===== src/rtl/hazard_forward_unit.sv =====
// Hazard, interlock and forwarding controller for the five-stage MIPS pipeline.
// Produces registered forwarding selects for the EX stage, a load-use interlock
// stretched to the data-memory latency, a multi-cycle flush after redirects and
// saturating stall/flush performance counters. All state moves on the falling
// clock edge so it lines up with the pipeline interface registers.
module hazard_forward_unit #(
  parameter int REG_ADDR_W   = 5,
  parameter int MEM_LAT      = 1,
  parameter int FLUSH_CYCLES = 2,
  parameter int CNT_W        = 16
) (
  input  logic                  clk,
  input  logic                  reset,
  input  logic [REG_ADDR_W-1:0] id_rs,
  input  logic [REG_ADDR_W-1:0] id_rt,
  input  logic                  id_uses_rs,
  input  logic                  id_uses_rt,
  input  logic [REG_ADDR_W-1:0] ex_dest,
  input  logic                  ex_reg_write,
  input  logic                  ex_mem_read,
  input  logic [REG_ADDR_W-1:0] mem_dest,
  input  logic                  mem_reg_write,
  input  logic [REG_ADDR_W-1:0] wb_dest,
  input  logic                  wb_reg_write,
  input  logic                  redirect,
  output logic [1:0]            fwd_a_sel,
  output logic [1:0]            fwd_b_sel,
  output logic                  stall_pc,
  output logic                  stall_ifid,
  output logic                  bubble_idex,
  output logic                  flush_ifid,
  output logic                  flush_idex,
  output logic [CNT_W-1:0]      stall_cycles,
  output logic [CNT_W-1:0]      flush_events
);

  typedef enum logic [1:0] {
    RUN    = 2'd0,
    LSTALL = 2'd1,
    FLUSH  = 2'd2
  } state_t;

  localparam logic [1:0] SEL_RF    = 2'b00;
  localparam logic [1:0] SEL_EXMEM = 2'b01;
  localparam logic [1:0] SEL_MEMWB = 2'b10;

  // cnt counts the remaining extra cycles of the current stall or flush
  localparam logic [2:0] STALL_LOAD = 3'(MEM_LAT - 1);
  localparam logic [2:0] FLUSH_LOAD = 3'(FLUSH_CYCLES);

  state_t     state;
  state_t     nextState;
  logic [2:0] cnt;
  logic [2:0] nextCnt;

  logic       exWrites;
  logic       memWrites;
  logic       exHitRs;
  logic       exHitRt;
  logic       memHitRs;
  logic       memHitRt;
  logic       loadUse;
  logic       holdFront;
  logic       squashIdex;
  logic [1:0] selANext;
  logic [1:0] selBNext;
  logic       unusedWb;

  // Producer matches against the ID source fields; register 0 never matches
  always_comb begin
    exWrites  = ex_reg_write & (ex_dest != '0);
    memWrites = mem_reg_write & (mem_dest != '0);
    exHitRs   = exWrites & (ex_dest == id_rs);
    exHitRt   = exWrites & (ex_dest == id_rt);
    memHitRs  = memWrites & (mem_dest == id_rs);
    memHitRt  = memWrites & (mem_dest == id_rt);
    loadUse   = ex_mem_read & ((id_uses_rs & exHitRs) | (id_uses_rt & exHitRt));
    // MEM/WB producers are served by the write-before-read register file
    unusedWb  = ^{wb_dest, wb_reg_write};
  end

  // State register
  always_ff @(negedge clk) begin
    if (reset) begin
      state <= RUN;
      cnt   <= '0;
    end else begin
      state <= nextState;
      cnt   <= nextCnt;
    end
  end

  // Next-state logic: redirect takes priority over everything else
  always_comb begin
    nextState = state;
    nextCnt   = cnt;
    if (redirect) begin
      nextState = FLUSH;
      nextCnt   = FLUSH_LOAD;
    end else begin
      case (state)
        RUN: begin
          if (loadUse && (MEM_LAT > 1)) begin
            nextState = LSTALL;
            nextCnt   = STALL_LOAD;
          end
        end
        LSTALL, FLUSH: begin
          if (cnt <= 3'd1) begin
            nextState = RUN;
            nextCnt   = '0;
          end else begin
            nextCnt = cnt - 3'd1;
          end
        end
        default: begin
          nextState = RUN;
          nextCnt   = '0;
        end
      endcase
    end
  end

  // Output logic: stall is Mealy on the detection cycle, flush is Moore
  always_comb begin
    holdFront = 1'b0;
    if (!reset && !redirect) begin
      case (state)
        RUN:     holdFront = loadUse;
        LSTALL:  holdFront = 1'b1;
        default: holdFront = 1'b0;
      endcase
    end
    stall_pc    = holdFront;
    stall_ifid  = holdFront;
    bubble_idex = holdFront;
    flush_ifid  = (state == FLUSH);
    flush_idex  = (state == FLUSH);
    squashIdex  = holdFront | (state == FLUSH);
  end

  // Forwarding select for each operand: EX producer first, then EX/MEM
  always_comb begin
    selANext = SEL_RF;
    selBNext = SEL_RF;
    if (id_uses_rs) begin
      if (exHitRs) begin
        selANext = SEL_EXMEM;
      end else if (memHitRs) begin
        selANext = SEL_MEMWB;
      end
    end
    if (id_uses_rt) begin
      if (exHitRt) begin
        selBNext = SEL_EXMEM;
      end else if (memHitRt) begin
        selBNext = SEL_MEMWB;
      end
    end
  end

  // Selects latch alongside ID/EX; a bubble or flush entering EX reads the register file
  always_ff @(negedge clk) begin
    if (reset) begin
      fwd_a_sel <= SEL_RF;
      fwd_b_sel <= SEL_RF;
    end else if (squashIdex) begin
      fwd_a_sel <= SEL_RF;
      fwd_b_sel <= SEL_RF;
    end else begin
      fwd_a_sel <= selANext;
      fwd_b_sel <= selBNext;
    end
  end

  // Saturating performance counters
  always_ff @(negedge clk) begin
    if (reset) begin
      stall_cycles <= '0;
      flush_events <= '0;
    end else begin
      if (holdFront && !(&stall_cycles)) begin
        stall_cycles <= stall_cycles + CNT_W'(1);
      end
      if (redirect && !(&flush_events)) begin
        flush_events <= flush_events + CNT_W'(1);
      end
    end
  end

endmodule


===== config.mk =====
export PLATFORM = asap7
export DESIGN_NAME = hazard_forward_unit
export DESIGN_NICKNAME = d
export VERILOG_FILES = /design/src/rtl/hazard_forward_unit.sv
export SDC_FILE = /design/constraint.sdc
export NUM_CORES = 1
export LEC_CHECK = 0
export BUFFER_PORTS_ARGS = -buffer_cell BUFx3_ASAP7_75t_R
export CAP_MARGIN = 20
export CORE_ASPECT_RATIO = 1.5
export CORE_MARGIN = 0.5
export CORE_UTILIZATION = 25
export CORNER = BC
export DETAILED_ROUTE_END_ITERATION = 16
export GPL_ROUTABILITY_DRIVEN = 0
export SETUP_SLACK_MARGIN = 20.0
export SYNTH_ARGS = -nofsm -noshare
export SYNTH_HDL_FRONTEND = slang
export SYNTH_SLANG_ARGS = --single-unit

===== constraint.sdc =====
# times in ps, capacitances in fF
create_clock -name clk -period 488 [get_ports clk]
set_input_delay 24.4 -clock clk [delete_from_list [all_inputs] [get_ports clk]]
set_output_delay 24.4 -clock clk [all_outputs]
set_load 10 [all_outputs]

==> flow_metrics.py, run 1 <==
metrics = {
    "run_status": {
        "status": "complete, no violations",
    },
    "critical_path": {
        "endpoint_kind": "output port",
        "arrival_ps": 432,
        "reg2reg_depth": 6,
        "startpoint": "state[1]",
        "path_cells": "AND2x2 > AND3x4 > NAND2x2 > INVx1 > BUFx3",
        "crit_end": "bubble_idex",
        "path_depth": 5,
        "r2r_end": "flush_events[12]",
        "path_class": "register to output port",
        "r2r-start": "flush_events[0]",
        "worst_path_max_delay_cell": "DFFLQNx1",
        "crit_buf_inv": 2,
        "ff2ff_setup_slack_ps": 255,
        "crit_required_ps": 464,
        "crit_fanout": 12,
        "cp_slowest_stage_delay_ps": 42,
        "crit_family": "simple AND/OR/NAND/NOR gates",
        "cp-start-kind": "register",
    },
    "detailed_routing": {
        "first_pass_iters": 2,
        "wl_m2_um": 240,
        "routed_via_density": 5.596,
        "final_antenna_net_count": 0,
        "wl_m3_um": 329,
        "avgRoutedWirePerCell_um": 1.476,
        "drt_iter0_drc": 66,
        "remaining_drc_errors": 0,
        "highest_layer": "M5",
        "vias": 2468,
        "route.m4.wl_um": 50,
        "wl_um": 651,
    },
    "timing": {
        "maxSlewHeadroom_pct": 81.65,
        "hold_violations": 0,
        "tightest_slew_ps": 58.72,
        "clock_skew_ps": 2.128,
        "finalSetupViolations": 0,
        "fin_tns_setup_ps": 0,
        "finalMaxSlewViolations": 0,
        "rsz0062_at_grt": "no",
    },
    "die": {
        "io_pins": 75,
        "rows": 51,
        "die_w_um": 10.38,
        "start_util_pct": 25.77,
        "die_area_um2": 156.3,
        "core_um2": 127.9,
        "die_height_um": 15.06,
    },
    "clock_network": {
        "cts.sinks": 40,
        "clock_latency_ps": 44,
        "root_buffer": "BUFx4",
        "clkSlewWorstSetupHoldPaths_ps": 16,
        "cts_tree": "done",
        "cts_max_level": 2,
        "clockBufferDepth": 2,
        "cts_buffers": 5,
    },
    "place": {
        "dp_hpwl_um": 530.9,
        "portBuffers": 68,
    },
    "global_routing": {
        "grt_max_degree": 28,
        "grtUsageTotal_pct": 5.372,
        "grt_overflow": 0,
        "grt_pass1_wl_um": 1093,
        "grt_pass1_vias": 2480,
    },
    "synth": {
        "synth_nets": 305,
        "ys_types": 27,
        "ys_ff_latch": 40,
        "ys_warn_count": 1,
        "synth_cells": 271,
        "syn_area_um2": 32.97,
        "syn_avg_cell_area_um2": 0.1216,
        "yosysSeqAreaShare_pct": 35.38,
    },
    "power_and_ir_drop": {
        "vdd_drop_max_uv": 1205,
        "powerDensity_mw_per_mm2": 5618,
        "leakage_nw": 28.34,
    },
    "min_path": {
        "min_path_cells": 1,
        "hold_path.class": "register to register",
    },
    "run": {
        "maxCapViolCount": 0,
    },
    "cells_and_area": {
        "diodes": 0,
        "layout-drive-gt1-share_pct": 39.82,
        "syn_to_final_growth_pct": 28.22,
        "final_nets": 372,
        "fill_cells": 664,
        "final_core_utilization_pct": 33.05,
    },
}
-- worst min-delay path by stage --
| stage | startpoint | end | slack (ps) |
|---|---|---|---|
| 6_report | stall_cycles[10] | stall_cycles[10] | 44 |
| 3_5_place_dp | stall_cycles[10] | stall_cycles[10] | 46 |
| 5_1_grt | stall_cycles[10] | stall_cycles[10] | 46 |
| 3_3_place_gp | stall_cycles[10] | stall_cycles[10] | 46 |
| 4_1_cts | stall_cycles[10] | stall_cycles[10] | 44 |
| 2_1_floorplan | stall_cycles[10] | stall_cycles[10] | 43 |
-- cells in the mapped netlist --
library cell	n	share of area, %
OR5x1	5	1.8
NAND3x1	1	0.49
AND2x2	10	2.7
BUFx3	1	0.27
OR4x2	2	0.71
AND5x1	6	2.1
OR3x2	1	0.31
OR3x1	9	2.4
AND4x1	13	4.0
AOI21x1	4	1.4
DFFLQNx1	40	35
OR2x6	1	0.53
AND3x1	30	8.0
NOR2x1	5	1.3
OA21x2	7	2.2
NAND2x1	15	4.0
OAI21x1	6	2.1
INVx1	49	6.5
BUFx2	9	2.0
OA211x2	5	1.8
OR4x1	6	1.9
XNOR2x2	24	12
NOR3x1	1	0.49
AO21x1	15	4.0
AOI221x1	1	0.62
OR2x4	2	0.71
OR2x2	3	0.80
-- registers in the layout, summed over array words and instances, names as in the netlist --
name / cells
stall_cycles: 16
cnt: 3
fwd_b_sel: 2
flush_events: 16
fwd_a_sel: 2
state: 1
-- routing by layer --
metal  vias up  global-route usage, %
M7           -                      0
M4          32                  2.077
M2        1259                  10.48
M5           0                  2.393
M6           0                      0
M1        1049                      -
M3         128                  11.16
-- worst reg2reg max path: stages, from the launching register on --
cell	delay, ps
DFFLQNx1	52
OR4x2	42
OR5x1	41
OR3x2	31
OR2x6	21
OR3x1	24
AND3x1	14
-- layout make-up --
type / count / area, µm² / area share (%)
Clock buffer: 8 / 0.7727 / 1.828
Multi-Input combinational cell: 172 / 18.59 / 43.98
Inverter: 49 / 2.143 / 5.071
Tap cell: 102 / 2.974 / 7.037
Timing Repair Buffer: 70 / 6.124 / 14.49
Sequential cell: 40 / 11.66 / 27.60
-- cells in the final DEF, fill, tap and decap left out, types with 2 or more instances in the layout --
cell / Yosys / layout
INVx1: 49 / 49
OR4x2: 2 / 2
OR2x2: 3 / 3
OR5x1: 5 / 5
OR4x1: 6 / 6
AND5x1: 6 / 6
DFFLQNx1: 40 / 40
AND3x1: 30 / 29
OA211x2: 5 / 5
XNOR2x2: 24 / 24
BUFx2: 9 / 2
NOR2x1: 5 / 5
NAND2x1: 15 / 14
OR2x4: 2 / 2
AOI21x1: 4 / 4
OAI21x1: 6 / 6
OA21x2: 7 / 7
BUFx4: 0 / 5
AND4x1: 13 / 13
BUFx3: 1 / 70
OR3x1: 9 / 9
AO21x1: 15 / 15
AND2x2: 10 / 10
-- cell families (layout without fill, tap and decap cells) --
kind of cell           count (synthesis)  in the layout  share of synthesized area (%)
AO/OA/AOI/OAI                         38             38                          12.07
XOR/XNOR                              24             24                          11.68
buffers and inverters                 59            127                          8.757
flip-flops                            40             40                          35.38
AND/OR/NAND/NOR                      110            110                          32.11
-- per-stage QoR --
step | worst slack, ps | instances | total power, mW | hold WS (ps) | cell area (µm²)
after floorplan | 28.33 | 271 | 0.1538 | 42.97 | 32.97
after global placement | 30.98 | 432 | 0.1661 | 45.67 | 41.23
after detailed placement | 29.60 | 432 | 0.1662 | 45.85 | 41.23
after CTS | 23.55 | 441 | 0.2399 | 44.32 | 42.11
after global routing | 21.99 | 441 | 0.2441 | 45.55 | 42.27
final | 31.31 | 441 | 0.2375 | 43.57 | 42.27
-- power by group --
part	leakage [nW]	internal (mW)	switching [mW]
logic	21.2	0.0208	0.0174
registers	6.58	0.123	0.00118
clock network	0.554	0.0347	0.0402
total	28.3	0.179	0.0589
-- what timing repair did --
item	CTS	global route
setup endpoints to repair	3	3
resized for setup	1	2
cloned	0	0
setup buffers	1	0
hold buffers	0	0
endpoints found under the hold margin	0	0
No activity file was read; power rests on OpenSTA's default activity.
==> run 2, diff against run 1 <==
- CORE_UTILIZATION: 25 -> 50
- PLACE_DENSITY: not set -> 0.78
==> run 2 against run 1 <==
Design area fell by 1.2%. Clock power rose by 33%. Via count increased by 2.2%.
==> flow_metrics.py, run 2 (synthesized netlist as in run 1, its figures left out) <==
metrics = {
    "timing": {
        "finalWorstSetupSlack_ps": 29.67,
        "maxSlewHeadroom_pct": 82.70,
        "tightest_slew_ps": 55.36,
        "rsz0062_at_grt": "no",
        "hold_violations": 0,
        "finalMaxSlewViolations": 0,
        "clock_skew_ps": 4.053,
        "finalSetupViolations": 0,
        "fin_tns_setup_ps": 0,
    },
    "global_routing": {
        "grt_pass1_vias": 2517,
        "grt_max_degree": 28,
        "grt_overflow": 0,
        "grtUsageTotal_pct": 9.585,
        "grt_pass1_wl_um": 1034,
    },
    "cells_and_area": {
        "final_common_cell": "BUFx3",
        "fill_cells": 375,
        "layout_common_cells": "BUFx3, INVx1, DFFLQNx1",
        "layout-drive-gt1-share_pct": 39.82,
        "syn_to_final_growth_pct": 26.72,
        "final_nets": 372,
        "reg.largest.list": "flush_events x16, stall_cycles x16, cnt x3",
        "diodes": 0,
    },
    "clock_network": {
        "clockBufferDepth": 2,
        "cts_hold_buf": 0,
        "root_buffer": "BUFx2",
        "clkSlewWorstSetupHoldPaths_ps": 26,
        "cts_tree": "done",
        "clock_latency_ps": 41,
        "cts.sinks": 40,
        "cts_max_level": 2,
        "cts_buffers": 5,
    },
    "critical_path": {
        "crit_required_ps": 464,
        "arrival_ps": 434,
        "cp-start-kind": "register",
        "crit_fanout": 12,
        "path_class": "register to output port",
        "endpoint_kind": "output port",
    },
    "die": {
        "rows": 36,
        "die_w_um": 7.629,
        "die_area_um2": 83.49,
        "io_pins": 75,
        "core_um2": 64.04,
        "start_util_pct": 51.48,
        "die_height_um": 10.94,
    },
    "power_and_ir_drop": {
        "powerDensity_mw_per_mm2": 6287,
        "finalPower_mw": 0.2626,
        "leakage_nw": 28.80,
        "vdd_drop_max_uv": 2385,
    },
    "detailed_routing": {
        "first_pass_iters": 3,
        "routed_via_density": 6.139,
        "wl_um": 618,
        "remaining_drc_errors": 0,
        "final_antenna_net_count": 0,
        "vias": 2523,
        "avgRoutedWirePerCell_um": 1.504,
        "drt_iter0_drc": 57,
    },
    "place": {
        "portBuffers": 68,
        "dp_hpwl_um": 494.2,
        "pre_cts_ws_ps": 30.48,
    },
    "min_path": {
        "hold_path.class": "register to register",
    },
    "run": {
        "maxCapViolCount": 0,
    },
    "run_status": {
        "status": "complete, no violations",
    },
}
run 2: critical path, cell delays in order (launching register included):
cell and delay [ps]:
DFFLQNx1 46, AND2x2 22, AND3x4 27, NAND2x1 19
INVx2 12, BUFx4f 21
run 2: timing repair:
| item | 4_1_cts | 5_1_grt |
|---|---|---|
| setup buffers | 1 | 0 |
| gates resized for setup | 1 | 5 |
| endpoints found under the setup margin | 3 | 3 |
run 2: per-layer routing:
metal / up-vias / GRT usage (%) / share of wire [%] / wire (µm)
M6: 0 / 0 / 0 / 0
M2: 1301 / 17.39 / 33 / 201
M5: 0 / 4.034 / 3.9 / 24
M7: - / 0 / 0 / 0
M3: 145 / 21.04 / 54 / 333
M1: 1049 / - / - / -
M4: 28 / 4.036 / 9.4 / 58
run 2: final timing paths:
kind / from / to / slack, ps / cells past startpoint
min: stall_cycles[10] / stall_cycles[10] / 42 / 1
max: state[1] / stall_ifid / 30 / 5
min reg2reg: stall_cycles[10] / stall_cycles[10] / 42 / 1
max reg2reg: flush_events[0] / flush_events[12] / 254 / 6
run 2: layout make-up:
type	instances	area [µm²]	share of cell area [%]
multi-input cells	172	18.53	44.36
flip-flops and latches	40	11.66	27.92
repair buffers	70	6.211	14.87
inverters	49	2.158	5.166
well taps	72	2.100	5.026
clock buffers	7	1.035	2.478
clock inverters	1	0.07290	0.1745
run 2: where the power goes:
part           internal, mW  leakage (nW)  switching (mW)
Clock                0.0562         0.951          0.0441
Sequential            0.123          6.58         0.00119
Combinational        0.0208          21.3          0.0175
run 2: per-stage QoR:
| step | cell area, µm² | utilization, % | hold slack [ps] | instances |
|---|---|---|---|---|
| after global placement | 40.36 | 63.02 | 44.85 | 402 |
| after detailed placement | 40.36 | 63.02 | 44.59 | 402 |
| after floorplan | 32.97 | - | 42.97 | 271 |
| after global routing | 41.77 | 65.23 | 43.95 | 411 |
| after CTS | 41.57 | 64.91 | 42.17 | 411 |
| final | 41.77 | 65.23 | 41.65 | 411 |
==> run 3, diff against run 2 <==
- clock period: 488 -> 500 ps (I/O delays scaled with it)
==> run 3 against run 2 <==
Clock-buffer cell count unchanged. Sequential share of layout area is 0.44 points higher. Die area did not move. Critical path depth stayed put. Final cell count is 0.24% lower. Via count is 1.9% lower. Highest routed layer unchanged.
==> flow_metrics.py, run 3 (synthesized netlist as in run 1, its figures left out) <==
metrics = {
    "global_routing": {
        "grt_overflow": 0,
        "grt_pass1_vias": 2575,
        "grtUsageTotal_pct": 9.396,
        "grt_max_degree": 28,
        "grt_pass1_wl_um": 1034,
    },
    "cells_and_area": {
        "diodes": 0,
        "final_cells": 410,
        "fill_cells": 363,
        "reg.largest.list": "flush_events x16, stall_cycles x16, cnt x3",
        "final_core_utilization_pct": 64.23,
        "syn_to_final_growth_pct": 24.77,
        "final_common_cell": "BUFx3",
        "layout_common_cells": "BUFx3, INVx1, DFFLQNx1",
        "final_area_um2": 41.13,
        "final-seq-area_um2": 11.66,
        "multi_input_area_um2": 18.43,
        "final_nets": 372,
        "layout-drive-gt1-share_pct": 39.35,
    },
    "run": {
        "maxCapViolCount": 0,
    },
    "critical_path": {
        "path_cells": "AND2x2 > AND3x2 > NAND2x1 > INVx1 > BUFx3",
        "cp_slowest_stage_delay_ps": 43,
        "crit_buf_inv": 2,
        "worst_path_max_delay_cell": "DFFLQNx1",
        "endpoint_kind": "output port",
        "path_depth": 5,
        "path_class": "register to output port",
        "crit_family": "simple AND/OR/NAND/NOR gates",
        "reg2reg_depth": 6,
        "arrival_ps": 441,
        "cp-start-kind": "register",
        "crit_fanout": 12,
        "crit_required_ps": 475,
    },
    "timing": {
        "fin_tns_setup_ps": 0,
        "finalMaxSlewViolations": 0,
        "maxSlewHeadroom_pct": 82.65,
        "finalSetupViolations": 0,
        "tightest_slew_ps": 55.53,
        "clock_skew_ps": 3.081,
        "hold_violations": 0,
        "holdWs_ps": 41.43,
        "finalWorstSetupSlack_ps": 34.01,
        "rsz0062_at_grt": "no",
    },
    "clock_network": {
        "clkSlewWorstSetupHoldPaths_ps": 23,
        "cts.sinks": 40,
        "cts_tree": "done",
        "cts_hold_buf": 0,
        "cts_max_level": 2,
        "root_buffer": "BUFx2",
        "cts_buffers": 5,
        "clockBufferDepth": 2,
        "clock_latency_ps": 39,
    },
    "die": {
        "start_util_pct": 51.48,
        "io_pins": 75,
        "die_w_um": 7.629,
        "rows": 36,
        "core_um2": 64.04,
        "die_area_um2": 83.49,
        "die_height_um": 10.94,
    },
    "detailed_routing": {
        "routed_via_density": 6.034,
        "first_pass_iters": 2,
        "drt_iter0_drc": 58,
        "vias": 2474,
        "wl_um": 603,
        "remaining_drc_errors": 0,
        "avgRoutedWirePerCell_um": 1.471,
        "final_antenna_net_count": 0,
    },
    "power_and_ir_drop": {
        "powerDensity_mw_per_mm2": 5484,
        "finalPower_mw": 0.2255,
        "vdd_drop_max_uv": 1792,
        "leakage_nw": 28.13,
    },
    "place": {
        "dp_hpwl_um": 493,
        "portBuffers": 68,
        "pre_cts_ws_ps": 34.61,
        "place_area_um2": 40.36,
        "dp.cells": 402,
    },
    "run_status": {
        "status": "complete, no violations",
    },
    "min_path": {
        "hold_path.class": "register to register",
        "min_path_cells": 1,
    },
}
-- run 3: timing repair --
| item | 4_1_cts | 5_1_grt |
|---|---|---|
| gates resized for setup | 1 | 0 |
| endpoints found under the setup margin | 3 | 3 |
| hold endpoints to repair | 0 | 0 |
| setup buffers | 0 | 1 |
-- run 3: worst register-to-register path: cells and delay by family (launching register included) --
kind	cells	stage delay, ps
XOR/XNOR	1	27
AO/OA/AOI/OAI	1	23
AND/OR/NAND/NOR	4	122
flip-flops	1	54
-- run 3: layout make-up --
class | instances | area share, %
clock buffers | 7 | 1.631
inverters | 49 | 5.211
multi-input cells | 172 | 44.81
flip-flops and latches | 40 | 28.36
well taps | 72 | 5.105
repair buffers | 70 | 14.89
-- run 3: path summary, 6_finish.rpt --
kind / from / endpoint / slack [ps]
hold / removal: stall_cycles[10] / stall_cycles[10] / 41
setup reg to reg: flush_events[0] / flush_events[7] / 267
hold reg to reg: stall_cycles[10] / stall_cycles[10] / 41
setup / recovery: state[1] / stall_ifid / 34
-- run 3: metal layers --
layer / track usage (%) / routed length (µm)
M2: 16.95 / 197
M6: 0 / 0
M7: 0 / 0
M5: 2.975 / 19
M4: 3.280 / 49
M3: 21.94 / 337
-- run 3: where the power goes --
group / internal, mW / total, mW / leakage, nW / switching (mW)
Combinational: 0.0202 / 0.0371 / 21.1 / 0.0169
Clock: 0.0296 / 0.0675 / 0.489 / 0.0379
Sequential: 0.120 / 0.121 / 6.58 / 0.00113
